==> config.mk <==
export PLATFORM = ihp-sg13g2
export DESIGN_NAME = dvp_frame_tx
export DESIGN_NICKNAME = d
export VERILOG_FILES = /design/src/rtl/dvp_frame_tx.sv
export SDC_FILE = /design/constraint.sdc
export NUM_CORES = 1
export LEC_CHECK = 0
export BUFFER_PORTS_ARGS = -buffer_cell sg13g2_buf_2
export CAP_MARGIN = 20
export CORE_AREA = 30 30 163 166
export DETAILED_ROUTE_END_ITERATION = 10
export DIE_AREA = 0 0 193 196
export PLACE_DENSITY_LB_ADDON = 0.08
export SLEW_MARGIN = 40
export SYNTH_ARGS = -nofsm -noshare
export SYNTH_HDL_FRONTEND = slang
export SYNTH_SLANG_ARGS = --single-unit
==> constraint.sdc <==
create_clock -name pclk -period 2.3 [get_ports pclk]
set_clock_uncertainty 0.05 [all_clocks]
set_input_delay 0.69 -clock pclk [delete_from_list [all_inputs] [get_ports pclk]]
set_output_delay 0.69 -clock pclk [all_outputs]
set_load 0.02 [all_outputs]
==> src/rtl/dvp_frame_tx.sv <==
// OV7725-style DVP transmitter: streams RGB565 frames as VSYNC/HREF-framed bytes,
// sourced from a frame-buffer read port or an internal colour-bar generator.
module dvp_frame_tx #(
  parameter int H_ACTIVE    = 320,
  parameter int V_ACTIVE    = 240,
  parameter int H_BLANK     = 144,
  parameter int VSYNC_LINES = 3,
  parameter int V_BACK      = 17,
  parameter int V_FRONT     = 10,
  parameter int ADDR_W      = 17
) (
  input  logic              pclk,
  input  logic              iRST_N,
  input  logic              enable,
  input  logic              pattern_en,
  output logic [ADDR_W-1:0] frame_addr,
  input  logic [15:0]       frame_pixel,
  output logic              vsync,
  output logic              href,
  output logic [7:0]        d,
  output logic              busy,
  output logic              frame_done
);

  localparam int LINE_LEN = 2 * H_ACTIVE + H_BLANK;
  localparam int HW       = $clog2(LINE_LEN);
  localparam int LW       = $clog2(VSYNC_LINES + V_BACK + V_ACTIVE + V_FRONT + 1);

  localparam logic [HW-1:0]     H_LAST    = HW'(LINE_LEN - 1);
  localparam logic [HW-1:0]     HREF_END  = HW'(2 * H_ACTIVE);
  localparam logic [HW-1:0]     FETCH_END = HW'(2 * H_ACTIVE - 2);
  localparam logic [HW-1:0]     H_ONE     = HW'(1);
  localparam logic [LW-1:0]     L_ONE     = LW'(1);
  localparam logic [ADDR_W-1:0] A_ONE     = ADDR_W'(1);
  localparam logic [ADDR_W-1:0] ADDR_LAST = ADDR_W'(H_ACTIVE * V_ACTIVE - 1);

  typedef enum logic [2:0] {
    ST_IDLE   = 3'd0,
    ST_VSYNC  = 3'd1,
    ST_VBACK  = 3'd2,
    ST_ACTIVE = 3'd3,
    ST_VFRONT = 3'd4
  } state_t;

  state_t            state_r, state_nx_s, after_s;
  logic [HW-1:0]     hcnt_r, hcnt_nx_s;
  logic [LW-1:0]     lcnt_r, lcnt_nx_s;
  logic              pattern_r;
  logic [15:0]       pix_r, pix_src_s;
  logic              href_nx_s, step_s;
  logic [ADDR_W-1:0] addr_nx_s;

  function automatic logic [LW-1:0] last_line(input state_t st);
    case (st)
      ST_VSYNC:  last_line = LW'(VSYNC_LINES - 1);
      ST_VBACK:  last_line = LW'(V_BACK - 1);
      ST_ACTIVE: last_line = LW'(V_ACTIVE - 1);
      ST_VFRONT: last_line = LW'(V_FRONT - 1);
      default:   last_line = {LW{1'b0}};
    endcase
  endfunction

  // Last cycle of a frame; with no front porch the frame ends on the last active line.
  function automatic logic frame_last(input state_t st, input logic [LW-1:0] l,
                                      input logic [HW-1:0] h);
    frame_last = 1'b0;
    if (h == H_LAST && l == last_line(st)) begin
      case (st)
        ST_VFRONT: frame_last = 1'b1;
        ST_ACTIVE: frame_last = (V_FRONT == 0);
        default:   frame_last = 1'b0;
      endcase
    end
  endfunction

  function automatic logic [15:0] bar_color(input logic [HW-2:0] col);
    logic [2:0] idx;
    idx = 3'((32'(col) * 32'd8) / H_ACTIVE);
    case (idx)
      3'd0:    bar_color = 16'hFFFF;
      3'd1:    bar_color = 16'hFFE0;
      3'd2:    bar_color = 16'h07FF;
      3'd3:    bar_color = 16'h07E0;
      3'd4:    bar_color = 16'hF81F;
      3'd5:    bar_color = 16'hF800;
      3'd6:    bar_color = 16'h001F;
      default: bar_color = 16'h0000;
    endcase
  endfunction

  // Successor state once the current state has run all its lines; empty porches are skipped.
  always_comb begin
    after_s = ST_IDLE;
    case (state_r)
      ST_VSYNC:  after_s = (V_BACK != 0) ? ST_VBACK : ST_ACTIVE;
      ST_VBACK:  after_s = ST_ACTIVE;
      ST_ACTIVE: after_s = (V_FRONT != 0) ? ST_VFRONT : (enable ? ST_VSYNC : ST_IDLE);
      ST_VFRONT: after_s = enable ? ST_VSYNC : ST_IDLE;
      default:   after_s = ST_IDLE;
    endcase
  end

  // Next raster position (state, line, column).
  always_comb begin
    state_nx_s = state_r;
    hcnt_nx_s  = hcnt_r;
    lcnt_nx_s  = lcnt_r;
    if (state_r == ST_IDLE) begin
      hcnt_nx_s = {HW{1'b0}};
      lcnt_nx_s = {LW{1'b0}};
      if (enable) begin
        state_nx_s = ST_VSYNC;
      end else begin
        state_nx_s = ST_IDLE;
      end
    end else if (hcnt_r == H_LAST) begin
      hcnt_nx_s = {HW{1'b0}};
      if (lcnt_r == last_line(state_r)) begin
        lcnt_nx_s  = {LW{1'b0}};
        state_nx_s = after_s;
      end else begin
        lcnt_nx_s = lcnt_r + L_ONE;
      end
    end else begin
      hcnt_nx_s = hcnt_r + H_ONE;
    end
  end

  // Outputs are loaded from the next position so vsync/href/d leave the same edge together.
  // Pixel c is addressed in cycles 2c-2..2c-1, its data sampled at the end of 2c-1.
  always_comb begin
    href_nx_s = (state_nx_s == ST_ACTIVE) && (hcnt_nx_s < HREF_END);
    if (pattern_r) begin
      pix_src_s = bar_color(hcnt_nx_s[HW-1:1]);
    end else begin
      pix_src_s = frame_pixel;
    end
    step_s = ((state_r == ST_ACTIVE) && hcnt_r[0] && (hcnt_r < FETCH_END)) ||
             ((hcnt_r == H_LAST) && (state_nx_s == ST_ACTIVE));
    if (step_s && (frame_addr != ADDR_LAST)) begin
      addr_nx_s = frame_addr + A_ONE;
    end else if (state_r == ST_ACTIVE) begin
      addr_nx_s = frame_addr;
    end else begin
      addr_nx_s = {ADDR_W{1'b0}};
    end
  end

  // Raster state, pixel pipeline and registered outputs.
  always_ff @(posedge pclk or negedge iRST_N) begin
    if (!iRST_N) begin
      state_r    <= ST_IDLE;
      hcnt_r     <= {HW{1'b0}};
      lcnt_r     <= {LW{1'b0}};
      pattern_r  <= 1'b0;
      pix_r      <= 16'h0000;
      frame_addr <= {ADDR_W{1'b0}};
      vsync      <= 1'b0;
      href       <= 1'b0;
      d          <= 8'h00;
      busy       <= 1'b0;
      frame_done <= 1'b0;
    end else begin
      state_r    <= state_nx_s;
      hcnt_r     <= hcnt_nx_s;
      lcnt_r     <= lcnt_nx_s;
      frame_addr <= addr_nx_s;
      if (state_nx_s == ST_VSYNC && state_r != ST_VSYNC) begin
        pattern_r <= pattern_en;
      end
      if (href_nx_s && !hcnt_nx_s[0]) begin
        pix_r <= pix_src_s;
        d     <= pix_src_s[15:8];
      end else if (href_nx_s) begin
        d <= pix_r[7:0];
      end else begin
        d <= 8'h00;
      end
      vsync      <= (state_nx_s == ST_VSYNC);
      href       <= href_nx_s;
      busy       <= (state_nx_s != ST_IDLE);
      frame_done <= frame_last(state_nx_s, lcnt_nx_s, hcnt_nx_s);
    end
  end

endmodule
==> impl_results.md, run 1 <==
- Status: finished with violations
- Failing checks: max-fanout violations
- Crit-path slowest cell: a221oi_1
- Power per Cell Area: 352.7 nW/um^2
- Largest family of logic cells by synthesized area: simple AND/OR/NAND/NOR gates
- Layout Nets: 541
- Die area: 37830 sq um
- # setup viols final: 0
- Largest net degree at the start of global routing: 17
- Mux contribution to synthesized area: 2.357%
- Worst-path clk slew: 0.03 ns
- Peak Freq: 486.9 MHz
- Synthesis Warnings: 1
- Post-synthesis compound-gate area fraction: 14.42%
- Final setup TNS: 0 ns
- Final-report max-slew violation count: 0
- Post-synthesis simple-gate area fraction: 26.29%
- Initial antenna violation count: 0
- WL Metal3: 6.522 mm
- Crit-path cells: nand4_1, or3_1, a221oi_1, nor2_2, o21ai_1, nand3b_1, a221oi_1
- Unrepaired setup endpoints after global routing: no
- Global-route wire length before repair: 21.99 mm
- Tapcells: 0
- Worst R2R End: d[0]
- Max-fanout violation count: 1
- Largest cells by area after synthesis: dfrbpq_1 42%, o21ai_1 5.2%, nand2_1 4.5%
- Hold endpoint: d[1]
- Min-Delay Startpoint: pix_r[1]
- Hold WS: 0.2533 ns
- Setup crit end kind: flip-flop
- Synth top area share: 42.42%
- Vias per cell: 6.442
- Cells after synthesis: 459
- Num CTS Buffers: 17
- Die width: 193 microns
- Most common cell after layout, fill and taps aside: dfrbpq_1
- Rel. slew slack: 86.75%
- Synthesized cell area: 6929 sq um
- Total number of vias: 3369
- Sequential-to-total area share from yosys stat: 42.42%
- Post-CTS sizing: 0
- WP buf/inv: 0
- Worst slew pin tran: 0.3322 ns
- Yosys cell types: 34
- Post-CTS setup buffer count: 0
- Routability cong.: 0.5028
- Number of diodes: 0
- Grt ovf: 0
- Metal2 wire length: 7.301 mm
- Root Buffer: buf_4
- WL/cell: 26.75 microns
- Final period utilization: 89.29%
- Reg2reg path depth: 7
- Worst path max stage delay: 0.33 ns
- Critical Path Fanout Max: 6
- Die Ht: 196 microns
- Clock buffer depth: 2
- Starting Density: 39.53%
- DRT antenna net count: 0
- Global Route Usage Sum: 5.012%
- Core area: 17530 sq um
- Share of layout cells above drive strength 1: 15.11%
- HP Class: reg -> reg
- Final Core Density: 43.10%
- Drt drc: 0
- Post-Route WL: 13.99 mm
- Fin crit period: 2.054 ns
- Peak VDD IR: 0.003741 V
- CTS tree: done
- DR iter-0 viols: 182
- Post-synthesis register bit count: 60
- I/O Pins: 49
- Synth area leader: dfrbpq_1
- Max-Cap Viols: 0
- Syn nets: 479
- WHS Path Cells: 2
- R2R Setup Slk: 0.25 ns
- Arrival time worst endpoint: 2.18 ns
- Most used cell, CP: a221oi_1
- Post-CTS Hold Fix Bufs: 0
- Row cnt: 35
- H-tree depth: 4
- HPWL after DPL: 10.90 mm
- XOR/XNOR Fraction of Synth Area: 4.399%
- TritonRoute pass-1 iters: 4
- Worst Setup Path Type: reg -> reg
- Commonest cells after routing, fill and taps aside: 60 x dfrbpq_1, 50 x buf_2, 43 x nand2_1
- Vias in the first global route: 3357
- FF-to-FF Start: hcnt_r[0]
- Cell family with most CP delay: simple AND/OR/NAND/NOR gates
- Hold Fails Final Rpt: 0
- Worst Path Required: 2.43 ns
- Syn-to-layout area delta: 9.008%
- Syn_area_per_cell: 15.10 sq um
- Metal4 Wirelength: 165 microns
- Port bufs: 48
- Leak Pwr: 657.1 nW
- Post-synth top flop: dfrbpq_1
- Later-pin clock latency in the skew report: 0.33 ns
- Fillcell total: 1091
- Worst setup SP type: flip-flop
- # clock sinks: 60
-- cells in the mapped netlist (11+ instances only) --
cell	n
buf_4	11
nand2_1	43
nor2_1	33
buf_1	16
nand3_1	17
dfrbpq_1	60
inv_1	36
o21ai_1	40
a21oi_1	29
nor3_1	13
nand4_1	17
a221oi_1	12
xnor2_1	14
-- worst max path at each step --
stage,start,end,slack (ns),cells past startpoint
2_1_floorplan,lcnt_r[6],frame_addr[11],0.58,12
3_3_place_gp,hcnt_r[0],frame_done,0.23,9
3_5_place_dp,hcnt_r[0],frame_done,0.27,9
4_1_cts,hcnt_r[0],frame_done,0.25,9
5_1_grt,hcnt_r[0],frame_done,0.05,9
6_report,hcnt_r[0],d[0],0.25,7
-- area by class of cell --
cell class | count | area, sq um | share of cell area [%]
flip-flops and latches | 60 | 2939 | 38.91
repair buffers | 84 | 714.9 | 9.464
multi-input cells | 322 | 3290 | 43.55
clock inverters | 4 | 21.77 | 0.2883
clock buffers | 17 | 391.9 | 5.189
inverters | 36 | 196.0 | 2.594
-- through the flow --
stage / instance area [sq um] / instances / setup WS (ns) / total power [mW]
floorplan: 6929 / 459 / 0.5797 / 1.785
global placement: 7140 / 502 / 0.2307 / 1.824
detailed placement: 7140 / 502 / 0.2687 / 1.822
CTS: 7553 / 523 / 0.2499 / 2.683
global route: 7553 / 523 / 0.05493 / 2.765
finish: 7553 / 523 / 0.2463 / 2.664
-- tightest hold or removal path, cell delays in order, from the launching register on --
cell,delay (ns)
dfrbpq_1,0.18
inv_1,0.03
a221oi_1,0.06
-- cell families after synthesis --
| logic type | count (synthesis) |
|---|---|
| and+or+nand+nor | 194 |
| AOI/OAI and AO/OA | 98 |
| buffers and inverters | 77 |
| DFF | 60 |
| xor gates and xnor gates | 21 |
| muxes | 9 |
-- flip-flops by register name, indices dropped and copies added (netlist names), 3 cells and up --
name and flops:
d 8, state_r 3, lcnt_r 9, frame_addr 17, pix_r 8, hcnt_r 10
-- per-layer routing --
metal,vias to the layer above,global-route usage (%),share of wire (%)
Metal3,41,8.378,47
Metal1,1754,-,-
Metal4,0,0,1.2
Metal5,-,0,0
Metal2,1574,11.99,52
-- power breakdown --
group | switching, mW | internal (mW)
clock | 0.322 | 0.528
sequential | 0.0622 | 1.48
combinational | 0.160 | 0.107
total | 0.544 | 2.12
(Power assumes the default switching activity.)
==> run 2, diff against run 1 <==
==> constraint.sdc (replaced) <==
create_clock -name pclk -period 1.8 [get_ports pclk]
set_clock_uncertainty 0.05 [all_clocks]
set_input_delay 0.54 -clock pclk [delete_from_list [all_inputs] [get_ports pclk]]
set_output_delay 0.54 -clock pclk [all_outputs]
set_load 0.02 [all_outputs]
==> run 2 against run 1 <==
Effect of this change: the run still ends with max-fanout violations unresolved; sequential share of layout area decreased by 3.1 points; register-to-register slack got worse by 0.21 ns; setup slack got worse by 0.21 ns; utilization increased by 3.9 points; non-clock buffer count increased by 65; critical path depth increased by 3; final area increased by 9.0%; clock power increased by 26%; combinational power increased by 72%; critical endpoint is now pix_r[1]; largest cell class unchanged; highest routed layer unchanged.
==> impl_results.md, run 2 (synthesis results as in run 1) <==
- DP Area: 7510 sq um
- Failing checks: max-fanout violations
- I/O Pins: 49
- Max-fanout violation count: 1
- Port bufs: 48
- Later-pin clock latency in the skew report: 0.33 ns
- Leak Pwr: 619.5 nW
- Reg2reg path depth: 10
- Largest regs: frame_addr (17), hcnt_r (10), lcnt_r (9)
- Die Ht: 196 microns
- Number of diodes: 0
- DR iter-0 viols: 131
- Fin crit period: 1.760 ns
- Setup crit end kind: flip-flop
- H-tree depth: 4
- Share of layout cells above drive strength 1: 20.41%
- Vias per cell: 6.102
- Critical Path Fanout Max: 5
- Worst Setup Path Type: reg -> reg
- Total number of vias: 3588
- # clock sinks: 60
- Starting Density: 39.53%
- Final setup TNS: 0 ns
- Worst setup SP type: flip-flop
- Peak VDD IR: 0.003755 V
- Global Route Usage Sum: 5.211%
- Grt ovf: 0
- Unrepaired setup endpoints after global routing: yes
- Largest net degree at the start of global routing: 17
- DRT antenna net count: 0
- Post-Route WL: 14.60 mm
- Row cnt: 35
- Routability cong.: 0.5151
- Peak Freq: 568.3 MHz
- TritonRoute pass-1 iters: 4
- # setup viols final: 0
- Die area: 37830 sq um
- Most common cell after layout, fill and taps aside: buf_1
- Max-Cap Viols: 0
- Power per Cell Area: 421.3 nW/um^2
- Clock buffer depth: 2
- Worst slew pin tran: 0.2885 ns
- Commonest cells after routing, fill and taps aside: 77 x buf_1, 65 x buf_2, 56 x dfrbpq_1
- Core area: 17530 sq um
- Final-report max-slew violation count: 0
- WL/cell: 24.84 microns
- Hold Fails Final Rpt: 0
- Final WS setup: 0.04046 ns
- HP Class: reg -> reg
- Num CTS Buffers: 17
- Global-route wire length before repair: 22.77 mm
- Vias in the first global route: 3611
- Initial antenna violation count: 0
- Arrival time worst endpoint: 1.92 ns
- Tapcells: 0
- Worst Path Required: 1.96 ns
- Syn-to-layout area delta: 18.83%
- Post-place setup slack: -0.1032 ns
- Status: finished with violations
- Drt drc: 0
- Root Buffer: buf_4
- Finished Cell Area: 8234 sq um
- Die width: 193 microns
- Layout Nets: 606
- WHS Path Cells: 2
- Max reg flops: 17
- Worst-path clk slew: 0.03 ns
- HPWL after DPL: 11.51 mm
- Most flops, register: frame_addr
- CTS tree: done
- Rel. slew slack: 88.50%
- Final period utilization: 97.75%
run 2: cell count changes in the layout (fill, tap and decap cells not counted), sizes merged:
cell / before / now
buf: 101 / 166
run 2: per-layer routing:
metal	global-route usage (%)	wire length (microns)
Metal5	0	0
Metal4	0	334
Metal3	9.017	6786
Metal2	12.09	7483
run 2: critical path, stage by stage, from the launching register on:
cell	delay, ns
dfrbpq_2	0.19
or4_1	0.21
a221oi_1	0.16
o21ai_1	0.12
nor4_2	0.20
buf_2	0.14
o21ai_1	0.09
or2_1	0.14
nor4_2	0.12
buf_2	0.13
nand2b_1	0.08
run 2: final timing paths:
kind	from	end	slack, ns
min in group asynchronous	iRST_N	lcnt_r[7]	0.40
setup / recovery	lcnt_r[6]	pix_r[1]	0.04
setup reg to reg	lcnt_r[6]	pix_r[1]	0.04
hold / removal	pix_r[1]	d[1]	0.25
max in group asynchronous	iRST_N	pix_r[1]	0.92
hold reg to reg	pix_r[1]	d[1]	0.25
run 2: report_power, final:
part           total (mW)  internal (mW)  switching, mW
Clock                1.07          0.675          0.394
Sequential           1.94           1.90         0.0431
Combinational       0.459          0.188          0.271
run 2: what timing repair did:
action,in CTS,in global routing
pin swaps,3,19
endpoints found under the setup margin,15,35
setup buffers,2,15
gates resized for setup,2,39
endpoints found under the hold margin,0,0
hold buffers,0,0
run 2: layout make-up:
type / instances / area [sq um]
Fill cell: 1071 / 9293
Multi-Input combinational cell: 322 / 3382
Sequential cell: 60 / 2947
Timing Repair Buffer: 149 / 1295
Clock buffer: 17 / 391.9
Inverter: 36 / 196.0
Clock inverter: 4 / 21.77
run 2: stage by stage:
| stage | hold WS (ns) | utilization (%) | std cells | power (mW) |
|---|---|---|---|---|
| floorplan | 0.2309 | - | 459 | 2.280 |
| global placement | 0.2506 | 42.85 | 550 | 2.396 |
| detailed placement | 0.2529 | 42.85 | 550 | 2.395 |
| CTS | 0.2525 | 45.33 | 573 | 3.479 |
| global route | 0.2654 | 46.98 | 588 | 3.617 |
| finish | 0.2483 | 46.98 | 588 | 3.469 |
